## src/rtl/apb_sevenseg.sv

```systemverilog
// APB slave driving an 8-digit multiplexed common-anode seven-segment display.
// Optional macro SEVENSEG_BRIGHTNESS_EN adds the BRIGHT register (0x0C) and per-slot dimming.
module apb_sevenseg #(
   parameter int DW       = 32,
   parameter int AW       = 32,
   parameter int SCAN_DIV = 100000
) (
   input  logic          pCLK,
   input  logic          pRESET,
   input  logic [AW-1:0] pADDR,
   input  logic          pSEL,
   input  logic          pENABLE,
   input  logic          pWRITE,
   input  logic [DW-1:0] pWDATA,
   output logic [DW-1:0] pRDATA,
   output logic          pREADY,
   output logic          pSLVERR,
   output logic [7:0]    an,
   output logic [6:0]    seg,
   output logic          dp
);

   localparam int CW = $clog2(SCAN_DIV);
   localparam logic [CW-1:0] DIV_LAST = CW'(SCAN_DIV - 1);

   logic [DW-1:0] data_reg;
   logic [7:0]    ctrl_reg;
   logic [7:0]    dp_reg;
   logic [CW-1:0] div_cnt_reg;
   logic [2:0]    idx_reg;
   logic [7:0]    an_reg;
   logic [6:0]    seg_reg;
   logic          dp_out_reg;

   logic          acc, wr, rd;
   logic [6:0]    offset;
   logic          sel_data, sel_ctrl, sel_dp, sel_bright, valid;
   logic          lit;
   logic [3:0]    nib [8];
   logic [3:0]    cur_nib;
   logic [6:0]    hex_seg;
   logic          unused_addr;

   assign pREADY   = 1'b1;
   assign acc      = pSEL & pENABLE & pREADY;
   assign wr       = acc & pWRITE;
   assign rd       = acc & ~pWRITE;
   assign offset   = pADDR[6:0];
   assign sel_data = (offset == 7'h00);
   assign sel_ctrl = (offset == 7'h04);
   assign sel_dp   = (offset == 7'h08);
   assign valid    = sel_data | sel_ctrl | sel_dp | sel_bright;
   assign pSLVERR  = acc & ~valid;
   assign unused_addr = ^pADDR[AW-1:7];

`ifdef SEVENSEG_BRIGHTNESS_EN
   // Sub-phase counter runs in lockstep with div_cnt so that sub = div_cnt / SUB_LEN
   // without a hardware divider; both wrap together since SCAN_DIV = 16 * SUB_LEN.
   localparam int SUB_LEN = SCAN_DIV / 16;
   localparam int SW = (SUB_LEN > 1) ? $clog2(SUB_LEN) : 1;
   localparam logic [SW-1:0] SUB_LAST = SW'(SUB_LEN - 1);

   logic [3:0]    bright_reg;
   logic [SW-1:0] sub_cnt_reg;
   logic [3:0]    sub_reg;

   assign sel_bright = (offset == 7'h0C);
   assign lit        = (sub_reg <= bright_reg);

   always_ff @(posedge pCLK) begin
      if (pRESET) begin
         bright_reg  <= 4'hF;
         sub_cnt_reg <= '0;
         sub_reg     <= '0;
      end else begin
         if (wr && sel_bright)
            bright_reg <= pWDATA[3:0];
         if (sub_cnt_reg == SUB_LAST) begin
            sub_cnt_reg <= '0;
            sub_reg     <= sub_reg + 4'd1;
         end else begin
            sub_cnt_reg <= sub_cnt_reg + 1'b1;
         end
      end
   end
`else
   assign sel_bright = 1'b0;
   assign lit        = 1'b1;
`endif

   always_comb begin
      pRDATA = '0;
      if (rd) begin
         if (sel_data)
            pRDATA = data_reg;
         else if (sel_ctrl)
            pRDATA = {{(DW-8){1'b0}}, ctrl_reg};
         else if (sel_dp)
            pRDATA = {{(DW-8){1'b0}}, dp_reg};
`ifdef SEVENSEG_BRIGHTNESS_EN
         else if (sel_bright)
            pRDATA = {{(DW-4){1'b0}}, bright_reg};
`endif
      end
   end

   always_ff @(posedge pCLK) begin
      if (pRESET) begin
         data_reg <= '0;
         ctrl_reg <= '0;
         dp_reg   <= '0;
      end else if (wr) begin
         if (sel_data)
            data_reg <= pWDATA;
         if (sel_ctrl)
            ctrl_reg <= pWDATA[7:0];
         if (sel_dp)
            dp_reg <= pWDATA[7:0];
      end
   end

   always_ff @(posedge pCLK) begin
      if (pRESET) begin
         div_cnt_reg <= '0;
         idx_reg     <= '0;
      end else if (div_cnt_reg == DIV_LAST) begin
         div_cnt_reg <= '0;
         idx_reg     <= idx_reg + 3'd1;
      end else begin
         div_cnt_reg <= div_cnt_reg + 1'b1;
      end
   end

   for (genvar gi = 0; gi < 8; gi++) begin : g_nib
      assign nib[gi] = data_reg[4*gi +: 4];
   end

   assign cur_nib = nib[idx_reg];

   always_comb begin
      hex_seg = 7'h7F;
      case (cur_nib)
         4'h0: hex_seg = 7'h40;
         4'h1: hex_seg = 7'h79;
         4'h2: hex_seg = 7'h24;
         4'h3: hex_seg = 7'h30;
         4'h4: hex_seg = 7'h19;
         4'h5: hex_seg = 7'h12;
         4'h6: hex_seg = 7'h02;
         4'h7: hex_seg = 7'h78;
         4'h8: hex_seg = 7'h00;
         4'h9: hex_seg = 7'h10;
         4'hA: hex_seg = 7'h08;
         4'hB: hex_seg = 7'h03;
         4'hC: hex_seg = 7'h46;
         4'hD: hex_seg = 7'h21;
         4'hE: hex_seg = 7'h06;
         4'hF: hex_seg = 7'h0E;
         default: hex_seg = 7'h7F;
      endcase
   end

   // Pins are registered so at most one anode is ever low and a reset blanks on the next edge.
   always_ff @(posedge pCLK) begin
      if (pRESET) begin
         an_reg     <= 8'hFF;
         seg_reg    <= 7'h7F;
         dp_out_reg <= 1'b1;
      end else if (ctrl_reg[idx_reg] && lit) begin
         an_reg     <= ~(8'd1 << idx_reg);
         seg_reg    <= hex_seg;
         dp_out_reg <= ~dp_reg[idx_reg];
      end else begin
         an_reg     <= 8'hFF;
         seg_reg    <= 7'h7F;
         dp_out_reg <= 1'b1;
      end
   end

   assign an  = an_reg;
   assign seg = seg_reg;
   assign dp  = dp_out_reg;

endmodule

```

## config.mk

```make
export PLATFORM = asap7
export DESIGN_NAME = apb_sevenseg
export DESIGN_NICKNAME = d
export VERILOG_FILES = /design/src/rtl/apb_sevenseg.sv
export SDC_FILE = /design/constraint.sdc
export NUM_CORES = 1
export LEC_CHECK = 0
export BUFFER_PORTS_ARGS = -buffer_cell BUFx3_ASAP7_75t_R
export CAP_MARGIN = 15
export CORE_MARGIN = 1
export CORE_UTILIZATION = 30
export CORNER = BC
export CTS_BUF_LIST = BUFx8_ASAP7_75t_R
export DETAILED_ROUTE_END_ITERATION = 12
export PLACE_DENSITY = 0.51
export SLEW_MARGIN = 20
export SYNTH_ARGS = -nofsm -noshare
export SYNTH_HDL_FRONTEND = slang
export SYNTH_SLANG_ARGS = --single-unit
```

## constraint.sdc

```tcl
# times in ps, capacitances in fF
create_clock -name pCLK -period 290 [get_ports pCLK]
set_input_delay 0 -clock pCLK [delete_from_list [all_inputs] [get_ports pCLK]]
set_output_delay 0 -clock pCLK [all_outputs]
set_load 0.5 [all_outputs]
```

==> impl.org, run 1 <==
** Yosys
- The most used flip-flop cell after synthesis is DFFHQNx1_ASAP7_75t_R.
- When the netlist entered floorplanning its net count stood at between 500 and 600.
- Number of library cell types mapped by synthesis :: 35
- For this run, the number of Yosys warnings is 1.
- Of the synthesized area, sequential elements account for 39.61%.
- Each instance of the synthesized netlist takes up on average between 0.1 and 0.15 sq um.
- Most repeated cell in the gate-level netlist after synthesis :: DFFHQNx1_ASAP7_75t_R
- Summing every instance area after synthesis gives 61.83 sq um.
- By area the synthesized netlist is led by DFFHQNx1_ASAP7_75t_R, OA211x2_ASAP7_75t_R, NAND2x1_ASAP7_75t_R.
- After synthesis the netlist holds a flip-flop and latch count of 84.
- Post-Synthesis Cells :: a little under 500
- The commonest cells after synthesis are DFFHQNx1_ASAP7_75t_R, NAND2x1_ASAP7_75t_R, OA211x2_ASAP7_75t_R.
- Biggest area consumer among synthesized cells :: DFFHQNx1_ASAP7_75t_R
- In this run the biggest area consumer among cell types represents 39.61% of the synthesized area.
- Share of flip-flops with an asynchronous set or reset :: 0%

** Setup path
- CP Class :: reg2reg
- The worst setup path is launched from a register.
- Data arrives at the worst endpoint at roughly 290 ps.
- In this run the worst path has a maximum fanout of 5.
- Together, buffers and inverters on the worst path number 0.
- The largest individual stage delay along the critical path comes from the cell DFFHQNx1_ASAP7_75t_R.
- In this design, the largest share of critical-path delay is due to simple AND/OR/NAND/NOR gates.
- Capturing element type of the critical path :: register
- The cell that appears most often on the critical path is OR5x1_ASAP7_75t_R.
- WP data required :: roughly 330 ps
- Longest individual stage delay on the worst path :: 49 ps
- Traced cell by cell, the critical path runs through OR5x1, OR4x1, OR5x1, OR3x2, OR3x1, XNOR2x1, AND2x4.

** Timing
- Setup total negative slack on the finished layout was measured at 0 ps.
- The final count of hold timing violations is 0.
- Post-route minimum period :: 254.1 ps
- Setup repair after global routing left no endpoint under its margin.
- Max Transition Viols Final :: 0
- Final worst clock skew :: about 3.3 ps
- Headroom to the max-slew limit :: about two thirds
- Setup violations remaining at the end of the flow were counted as 0.
- Share of the clock period used by the worst path after layout :: 87.63%
- Fin Hold WS :: between 2 and 2.5 ps
- Based on the critical path, the design can be clocked at up to a little under 4000 MHz.
- At the pin with the least slew margin, the transition time is 107.4 ps.

** Global route
- Aggregate global routing overflow :: 0
- In the global route stage, M4 resource usage came out at under 10%.
- Entering global routing, the biggest net connects 32 pins.
- Peak-usage layer in the global routing report :: M2
- First-pass GRT wire length :: 2256 um
- The number of global-route vias before repair was about 4800.
- Total track usage :: 6.587%
- M2 layer usage reported by global route :: 14.38%
- Global routing usage on M3 :: 13.12%

** Clocking
- The number of gates resized after CTS was 0.
- TritonCTS Buffers :: 9
- Clock root buffer master :: BUFx8_ASAP7_75t_R
- H-Tree Depth :: 3
- Clock Path Buffers :: 2
- Clock-pin slew on the worst setup and hold paths :: approximately 15 ps
- TritonCTS built the clock tree.
- Post-CTS setup buffer count :: 0
- The later pin in the worst-skew pair is clocked with a latency of 44 ps.
- The clock drives between 80 and 90 sinks.

** Final layout
- Area Overhead vs Synth :: 31.81%
- The final layout contains 729 nets.
- Measured on the finished design, the core utilization comes to 40.57%.
- Max reg flops :: 32
- Share of post-route cells with drive strength above 1 :: 49.77%
- Non-filler instance count after layout :: between 700 and 800
- Antenna diodes :: 0

** Status
- The flow ran to the end, and the final reports show no timing, DRC or antenna violations.

** Detailed routing
- Using the TritonRoute via totals, the vias-per-cell ratio works out to 6.277.
- Post-detailed-routing wire length :: 1409 um
- Detailed routing placed a total of 685 um of wire on M3.
- Summing over every cut layer, the via total after detailed routing is 4827.
- Violation count after the first detailed-route iteration :: 84
- M4 wirelength from detailed routing :: 88 um
- First-pass iteration count of the detailed router :: 4
- M2 wire length :: 572 um
- After detailed routing, the number of remaining DRC violations is 0.
- Dividing the detail-routed wire length by the instance count gives 1.832 um.
- Once detail routing completed, the nets flagged for antenna violations numbered 0.

** Die
- The floorplan step set the die width to 16.36 um.
- Cell row count :: 52
- DIE AREA :: about 270 sq um
- Starting utilization of the core area :: a little under a third
- In this run the count of I/O pins placed on the die edge is 119.
- Core region area :: around 200 sq um
- From bottom edge to top edge, the die measures 16.36 um.

** Placement
- Detailed Place HPWL :: 1039 um
- Final RePlAce weighted congestion :: 0.5406
- In this run, placement finished with an instance count of 662.
- IO Port Bufs :: 92

** Hold path
- Type of the worst min-delay path :: in2reg

** Power
- Ratio of total power to cell area :: about 11000 mW/mm^2
- Peak ir drop on the vdd network :: between 4 and 5 mV
- Summed over all cells, the static leakage comes to ~56 nW.
- Post-layout power :: 0.0008619 W

** Job
- Across the run, the number of max-cap violations was 0.
report_power, final:
group | internal [W] | total (W) | leakage [nW] | switching [W]
registers | 0.000438 | 0.000440 | 13.2 | 0.00000210
clock network | 0.000164 | 0.000359 | 2.05 | 0.000194
logic | 0.0000389 | 0.0000633 | 40.3 | 0.0000244
total | 0.000641 | 0.000862 | 55.5 | 0.000221
placed cells by master, fill, tap and decap left out, drive strengths merged, types with 3 or more instances in the layout:
master / count
AND2: 45
AND3: 23
AND4: 7
AO21: 26
AO221: 7
AOI21: 5
BUF: 205
CKINVDC: 3
DFFHQN: 84
INV: 37
NAND2: 70
NOR2: 32
OA21: 4
OA211: 53
OAI21: 5
OAI22: 7
OR2: 10
OR3: 16
OR4: 3
OR5: 4
XNOR2: 3
area by class of cell:
class	count	area [sq um]
timing repair buffer	196	15.94
clock buffer	9	1.575
inverter	33	1.443
tie	1	0.04374
multi-input combinational	335	33.52
clock inverter	7	1.458
sequential	84	24.49
fill	1047	119.4
tap	104	3.033
path summary, 6_finish.rpt:
kind / cells after the start / slack, ps / startpoint / to
max: 7 / 36 / div_cnt_reg[0] / div_cnt_reg[16]
min: 4 / 2 / pWDATA[3] / ctrl_reg[3]
max reg2reg: 7 / 36 / div_cnt_reg[0] / div_cnt_reg[16]
min reg2reg: 2 / 47 / div_cnt_reg[4] / div_cnt_reg[4]
cell families after synthesis:
| group | Yosys count | synth area share [%] |
|---|---|---|
| buffers and inverters | 65 | 6.107 |
| AND/OR/NAND/NOR | 214 | 31.15 |
| XOR/XNOR | 5 | 1.320 |
| flip-flops | 84 | 39.61 |
| adder cells (fa/ha/maj) | 1 | 0.2122 |
| AO/OA/AOI/OAI | 115 | 21.53 |
| other | 1 | 0.07074 |
worst min-delay path, delay by kind of cell:
family	cells	cell delay, ps
buffers and inverters	3	35
AOI/OAI and AO/OA	1	21
metrics by stage:
step / instance area [sq um] / worst slack (ps)
after floorplan: 61.83 / 20.30
after global placement: 71.84 / 33.72
after detailed placement: 71.84 / 32.79
after CTS: 81.36 / 35.21
after global routing: 81.50 / 30.54
final: 81.50 / 35.87
metal layers:
| layer | part of all wire, % | up-vias |
|---|---|---|
| M6 | 0 | 0 |
| M3 | 49 | 198 |
| M4 | 6.2 | 67 |
| M5 | 4.5 | 0 |
| M2 | 41 | 2541 |
| M7 | 0 | - |
| M1 | - | 2021 |
repair_timing:
item | 4_1_cts | 5_1_grt
hold buffers | 89 | 2
setup endpoints to repair | 0 | 0
endpoints found under the hold margin | 51 | 2
Power figures use the tool's default switching activity.
==> run 2: changes to the inputs <==
--- a/config.mk
+++ b/config.mk
@@ -6,13 +6,12 @@
 export NUM_CORES = 1
 export LEC_CHECK = 0
 export BUFFER_PORTS_ARGS = -buffer_cell BUFx3_ASAP7_75t_R
-export CAP_MARGIN = 15
 export CORE_MARGIN = 1
-export CORE_UTILIZATION = 30
+export CORE_UTILIZATION = 45
 export CORNER = BC
 export CTS_BUF_LIST = BUFx8_ASAP7_75t_R
 export DETAILED_ROUTE_END_ITERATION = 12
-export PLACE_DENSITY = 0.51
+export PLACE_DENSITY = 0.7
 export SLEW_MARGIN = 20
 export SYNTH_ARGS = -nofsm -noshare
 export SYNTH_HDL_FRONTEND = slang
==> run 2 against run 1 <==
  * Combinational power grew 1%
  * Core utilization grew 17 points
  * Power shrank 3.0%
  * Global-route usage grew 1.7 points
  * Design area shrank 3.8%
  * First-iteration DRC count shrank 2.4%
==> impl.org, run 2 (synthesis results as in run 1) <==
** Setup path
- Broken down by cell family, the worst path's largest delay share belongs to simple AND/OR/NAND/NOR gates.
- Capturing element type of the critical path :: register
- The buffers plus inverters on the worst setup path is 0 (unchanged).
- Worst path cell trace :: OR5x1, OR4x1, OR5x1, OR3x2, OR3x1, XNOR2x1, AND2x4
- Longest individual stage delay on the worst path :: 46 ps (-3 ps)
- Reg-to-Reg Start :: div_cnt_reg[1]
- Library cell contributing the largest single delay on the critical path :: DFFHQNx1_ASAP7_75t_R
- Max Fanout on Critical Path :: 5 (unchanged)
- Counting stages on the worst path, the most repeated cell is OR5x1_ASAP7_75t_R.
- CP Class :: reg2reg
- The required time of the critical path was 328 ps (-2 ps).
- The worst path arrival time was 302 ps (+8 ps).
- In this run the worst setup path begins at div_cnt_reg[1].
- Launching element type of the critical path :: register

** Power
- The power share of the clock group came to 39.6% (-2.0 points).
- The proportion of total power due to net switching was 21.52% (-4.1 points).
- Internal power of the cells :: 0.0006557 W (+2.3%)
- The share of power burned in registers came to 52.7% (+1.6 points).
- The largest voltage drop on the vdd net came to 3.487 mV (-17%).
- Comb power frac :: 7.7% (+0.4 points)
- The power density over the cells came to 10660 mW/mm^2 (+0.78%).
- The cell leakage power was 53.55 nW (-3.6%).
- Net switching power :: 0.0001799 W (-19%)

** Final layout
- Antenna diodes :: 0 (unchanged)
- The area growth from synthesis to layout is 26.81%.
- Max reg flops :: 32 (unchanged)
- Leaving out fill and tap cells, the most frequent cell in the layout is BUFx3_ASAP7_75t_R.
- Share of post-route cells with drive strength above 1 :: 47.66% (-2.1 points)
- In the layout the commonest cells are BUFx3_ASAP7_75t_R, DFFHQNx1_ASAP7_75t_R, NAND2x1_ASAP7_75t_R.
- Count of nets after finishing :: 704 (-3.4%)

** Clocking
- Clock Path Buffers :: 2 (unchanged)
- The clock sink count is 84 (unchanged).
- TritonCTS Buffers :: 9 (unchanged)
- In this run the clock root is driven by a BUFx8_ASAP7_75t_R.
- The number of cells upsized or downsized after cts is 0 (unchanged).
- Clock-pin slew on the worst setup and hold paths :: 13 ps (-2 ps)
- Clock tree from TritonCTS :: done
- Clock network latency to the later pin of the worst-skew pair :: 41 ps (-2 ps)
- H-Tree Depth :: 3 (unchanged)

** Detailed routing
- M4 wirelength from detailed routing :: 76 um (-14%)
- The M3 layer wire length in the routed design was 635 um (-7.3%).
- Post-detailed-routing wire length :: 1261 um (-11%)
- The M2 wire length is 483 um (-16%).
- Violation count after the first detailed-route iteration :: 82 (-2.4%)
- Total vias in the final route :: 4812 (-0.31%)
- The number of detailed-routing iterations run before antenna repair came to 4 (unchanged).
- DRC violations left :: 0 (unchanged)
- Via count normalized by instance count :: 6.628 (+5.6%)
- The detail-routed net length per standard cell is 1.737 um (-5.2%).
- The final antenna-violating net count came to 0 (unchanged).

** Timing
- The largest clock skew in the final design was 2.722 ps (-0.5938 ps).
- Max Transition Viols Final :: 0 (unchanged)
- The final worst-path cycle share came to 90.78% (+3.1 points).
- Sum of negative setup slack :: 0 ps (unchanged)
- Fin Hold WS :: 1.376 ps (-0.6299 ps)
- The timing-limited maximum frequency came to 3799 MHz (-3.5%).
- Post-route minimum period :: 263.3 ps (+9.121 ps)
- The slew of the pin with the lowest slew margin is 106.3 ps (-1.107 ps).
- # setup viols final :: 0 (unchanged)
- Headroom to the max-slew limit :: 66.79% (+0.35 points)
- Final hold violations :: 0 (unchanged)
- Unrepaired setup endpoints after global routing :: false

** Global route
- First-pass GRT wire length :: 2053 um (-9.0%)
- The maximum number of pins on one net before global-route repair came to 54 (+69%).
- Vias in the first global route :: 4612 (-3.6%)
- Aggregate global routing overflow :: 0 (unchanged)
- The overall global routing resource usage was 8.262% (+1.7 points).

** Die
- The number of primary I/O pins is 119 (unchanged).
- DIE AREA :: 188.3 sq um (-30%)
- The die outline width came to 13.72 um (-16%).
- Cell row count :: 43 (-17%)
- The initial cell density of the core is 45.66% (+15 points).
- Core region area :: 135.4 sq um (-33%)
- The vertical die dimension was 13.72 um (-16%).

** Hold path
- The tightest min-delay check is of the in2reg type.
- Critical hold path startpoint :: pWDATA[10]

** Job
- The max capacitance violation total was 0 (unchanged).

** Placement
- IO Port Bufs :: 92 (unchanged)
- The global placer's final weighted congestion was 0.5384 (-0.41%).
- Detailed Place HPWL :: 940.7 um (-9.4%)

** Status
- The flow ran to the end, and the final reports show no timing, DRC or antenna violations.
## run 2: cell count changes in the layout (fill, tap and decap cells not counted), moves of 2 or more
cell,previous run,this run
BUFx3_ASAP7_75t_R,103,101
BUFx8_ASAP7_75t_R,9,11
INVx2_ASAP7_75t_R,0,2
BUFx2_ASAP7_75t_R,91,67
CKINVDCx6p67_ASAP7_75t_R,2,0
INVx6_ASAP7_75t_R,2,0
INVx5_ASAP7_75t_R,2,0
## run 2: routing by layer
layer,vias to the layer above,GRT usage (%),part of all wire [%]
M5,0,3.259,5.2
M6,0,0,0
M4,79,2.747,6.0
M3,237,16.88,50
M2,2524,17.36,38
M1,1972,-,-
M7,-,0,0
## run 2: power groups by stage
stage | sequential (W) | clock, W | combinational (W)
after global routing | 0.000440 | 0.000348 | 0.0000663
final | 0.000441 | 0.000331 | 0.0000640
after floorplan | 0.000455 | 0 | 0.0000218
after detailed placement | 0.000455 | 0 | 0.0000439
after global placement | 0.000455 | 0 | 0.0000436
after CTS | 0.000441 | 0.000335 | 0.0000635
## run 2: stage by stage
stage	power, W	area [sq um]	util (%)	instances	worst slack [ps]
2_1_floorplan	0.0004769	61.83	-	485	20.30
5_1_grt	0.0008548	78.41	57.90	726	20.58
6_report	0.0008356	78.41	57.90	726	26.75
4_1_cts	0.0008394	78.34	57.85	725	26.65
3_3_place_gp	0.0004985	71.28	52.64	643	26.68
3_5_place_dp	0.0004988	71.28	52.64	643	23.64
## run 2: final cells by class
type                       instances  area [sq um]
clock buffer                      11         1.925
clock inverter                     5        0.3208
fill                             723         57.01
inverter                          33         1.443
multi-input combinational        335         33.52
sequential                        84         24.49
tap                               86         2.508
tie                                1       0.04374
timing repair buffer             171         14.16
## run 2: path summary, 6_finish.rpt
kind / end / slack [ps] / depth (start not counted)
worst max-delay path: div_cnt_reg[16] / 27 / 7
worst min-delay path: data_reg[10] / 1 / 4
worst max register to register: div_cnt_reg[16] / 27 / 7
worst min register to register: div_cnt_reg[4] / 46 / 2
## run 2: worst min-delay path, stage by stage
cell                 delay, ps
BUFx2_ASAP7_75t_R           11
BUFx3_ASAP7_75t_R           11
BUFx2_ASAP7_75t_R           12
OA211x2_ASAP7_75t_R         21
## run 2: timing repair
| action | 4_1_cts | 5_1_grt |
|---|---|---|
| setup buffers | 0 | 0 |
| hold buffers | 66 | 1 |
| endpoints found under the setup margin | 0 | 0 |
| endpoints found under the hold margin | 51 | 1 |
==> run 3: changes to the inputs <==
--- a/config.mk
+++ b/config.mk
@@ -9,7 +9,6 @@
 export CORE_MARGIN = 1
 export CORE_UTILIZATION = 45
 export CORNER = BC
-export CTS_BUF_LIST = BUFx8_ASAP7_75t_R
 export DETAILED_ROUTE_END_ITERATION = 12
 export PLACE_DENSITY = 0.7
 export SLEW_MARGIN = 20
==> run 3 against run 2 <==
  * Power rose by 0.64%
  * Maximum frequency fell by 0.11%
  * Routed wire length rose by 3.3%
  * Critical path depth did not move
  * Sequential cell count did not move
  * Largest cell class unchanged
  * Setup slack got worse by 0.28 ps
  * Largest power group unchanged
  * Register-to-register slack barely moved
==> impl.org, run 3 (synthesis results as in run 1) <==
** Clocking
- H-Tree Depth :: 3 (unchanged)
- TritonCTS built the clock tree.
- The hold-fix buffer count after cts is 106 (+61%).
- Clock-pin slew on the worst setup and hold paths :: 20 ps (+6 ps)
- The clock sink count came to 84 (unchanged).
- TritonCTS Buffers :: 9 (unchanged)
- Clock root buffer master :: BUFx4_ASAP7_75t_R
- The clock latency on the worst-skew pair was 48 ps (+7 ps).
- The buffer depth of the longest clock path is 2 (unchanged).
- The number of post-CTS setup repair buffers is 0 (unchanged).
- The number of cells upsized or downsized after cts was 0 (unchanged).

** Placement
- The instance area at placement is 71.28 sq um (unchanged).
- The global placer's final weighted congestion came to 0.5384 (unchanged).
- The post-detailed-placement half-perimeter wirelength is 940.7 um (unchanged).
- The count of port buffers added during placement came to 92 (unchanged).

** Detailed routing
- Count of nets left with antenna violations after detail routing :: 0 (unchanged)
- The detail-routed net length per standard cell was 1.702 um (-2.0%).
- DRC violations left :: 0 (unchanged)
- The wire length reported by the detailed router is 1302 um (+3.3%).
- The number of detailed-routing iterations run before antenna repair is 3 (-1).
- Violation count after the first detailed-route iteration :: 81 (-1.2%)
- Via count normalized by instance count :: 6.433 (-2.9%)
- The overall via count from detail_route is 4921 (+2.3%).

** Setup path
- Cell repeated most along the worst path :: OR5x1_ASAP7_75t_R
- Library cell contributing the largest single delay on the critical path :: DFFHQNx1_ASAP7_75t_R
- CP Class :: reg2reg
- The maximum fanout count along the critical path is 5 (unchanged).
- The cell family contributing the most delay on the critical path is simple AND/OR/NAND/NOR gates.
- Arrival time at the worst endpoint :: 305 ps (+3 ps)
- Longest individual stage delay on the worst path :: 48 ps (+2 ps)
- Walking the worst path, the cells encountered are OR5x1, OR4x1, OR5x1, OR3x2, OR3x1, XNOR2x1, AND2x4.
- STA classifies the critical path startpoint as a register.
- The required time of the critical path was 331 ps (+3 ps).
- Critical path buffer and inverter count :: 0 (unchanged)
- Capturing element type of the critical path :: register

** Final layout
- The library cells used most frequently in the layout, excluding fill and tap cells, are BUFx2_ASAP7_75t_R, BUFx3_ASAP7_75t_R, DFFHQNx1_ASAP7_75t_R.
- Area Overhead vs Synth :: 31.34%
- Max reg flops :: 32 (unchanged)
- Leaving out fill and tap cells, the most frequent cell in the layout is BUFx2_ASAP7_75t_R.
- Antenna diodes :: 0 (unchanged)
- Count of nets after finishing :: 743 (+5.5%)
- The share of final-layout standard cells stronger than drive strength 1 is 50.81% (+3.2 points).
- Post-route standard cell area excluding fillers :: 81.21 sq um (+3.6%)

** Power
- The cell leakage power came to 56.06 nW (+4.7%).
- Peak ir drop on the vdd network :: 4.108 mV (+18%)
- Ratio of total power to cell area :: 10360 mW/mm^2 (-2.8%)

** Die
- Horizontal extent of the die :: 13.72 um (unchanged)
- Y dimension of the die :: 13.72 um (unchanged)
- DIE AREA :: 188.3 sq um (unchanged)
- Top-level I/O count :: 119 (unchanged)
- The initial cell density of the core was 45.66% (unchanged).
- Cell row count :: 43 (unchanged)
- Core region area :: 135.4 sq um (unchanged)

** Timing
- # setup viols final :: 0 (unchanged)
- The max-slew violation count is 0 (unchanged).
- Headroom to the max-slew limit :: 66.81% (about the same)
- Share of the clock period used by the worst path after layout :: 90.87% (+0.095 points)
- Final worst clock skew :: 3.323 ps (+0.6012 ps)
- FMAX :: 3795 MHz (-0.11%)
- The setup TNS came to 0 ps (unchanged).
- The final count of hold timing violations came to 0 (unchanged).
- Post-route minimum period :: 263.5 ps (+0.2763 ps)
- Tightest Pin Transition :: 106.2 ps (-0.05286 ps)
- Setup repair after global routing left no endpoint under its margin.

** Global route
- The number of global-route vias before repair came to 4924 (+6.8%).
- Pin count of the biggest net entering global routing :: 54 (unchanged)
- Aggregate global routing overflow :: 0 (unchanged)
- Total track usage :: 8.591% (+0.33 points)
- First-pass GRT wire length :: 2142 um (+4.3%)

** Job
- Number of max-cap violations :: 0 (unchanged)

** Hold path
- The tightest min-delay check is of the in2reg type.

** Status
- Outcome :: finished, final reports clean
==> run 3: worst register-to-register path, stage by stage (launching register included) <==
cell                  delay (ps)
DFFHQNx1_ASAP7_75t_R          48
OR5x1_ASAP7_75t_R             37
OR4x1_ASAP7_75t_R             39
OR5x1_ASAP7_75t_R             45
OR3x2_ASAP7_75t_R             34
OR3x1_ASAP7_75t_R             28
XNOR2x1_ASAP7_75t_R           12
AND2x4_ASAP7_75t_R            15
==> run 3: power by group <==
part / internal (W) / switching, W / total (W)
clock: 0.000189 / 0.000148 / 0.000337
sequential: 0.000436 / 0.00000171 / 0.000438
combinational: 0.0000409 / 0.0000254 / 0.0000664
total: 0.000666 / 0.000175 / 0.000841
==> run 3: layer usage <==
metal	track usage [%]	vias up	share of wire, %	wire, um
M1	-	2050	-	-
M2	17.66	2555	38	490
M3	18.06	243	51	659
M4	2.643	73	6.3	82
M5	3.367	0	5.3	69
M6	0	0	0	0
M7	0	-	0	0
==> run 3: path summary, 6_finish.rpt <==
kind	startpoint	to	slack, ps	cells after the start
setup reg to reg	div_cnt_reg[1]	div_cnt_reg[16]	26	7
hold / removal	pWDATA[17]	data_reg[17]	5	5
setup / recovery	div_cnt_reg[1]	div_cnt_reg[16]	26	7
hold reg to reg	div_cnt_reg[4]	div_cnt_reg[4]	46	2
==> run 3: metrics by stage <==
stage / std cells / setup WS, ps / utilization [%] / hold slack [ps] / power [W]
2_1_floorplan: 485 / 20.30 / - / 8.075 / 0.0004769
3_3_place_gp: 643 / 26.68 / 52.64 / 21.63 / 0.0004985
3_5_place_dp: 643 / 23.64 / 52.64 / 21.71 / 0.0004988
4_1_cts: 765 / 26.38 / 59.97 / 4.614 / 0.0008440
5_1_grt: 765 / 19.30 / 59.97 / 2.730 / 0.0008592
6_report: 765 / 26.47 / 59.97 / 5.426 / 0.0008410
==> run 3: area by class of cell <==
class                   instances  area [sq um]
fillers                       726         54.21
multi-input cells             335         33.52
flip-flops and latches         84         24.49
repair buffers                210         17.00
well taps                      86         2.508
clock buffers                  15         2.129
inverters                      33         1.443
clock inverters                 1       0.07290
tie cells                       1       0.04374
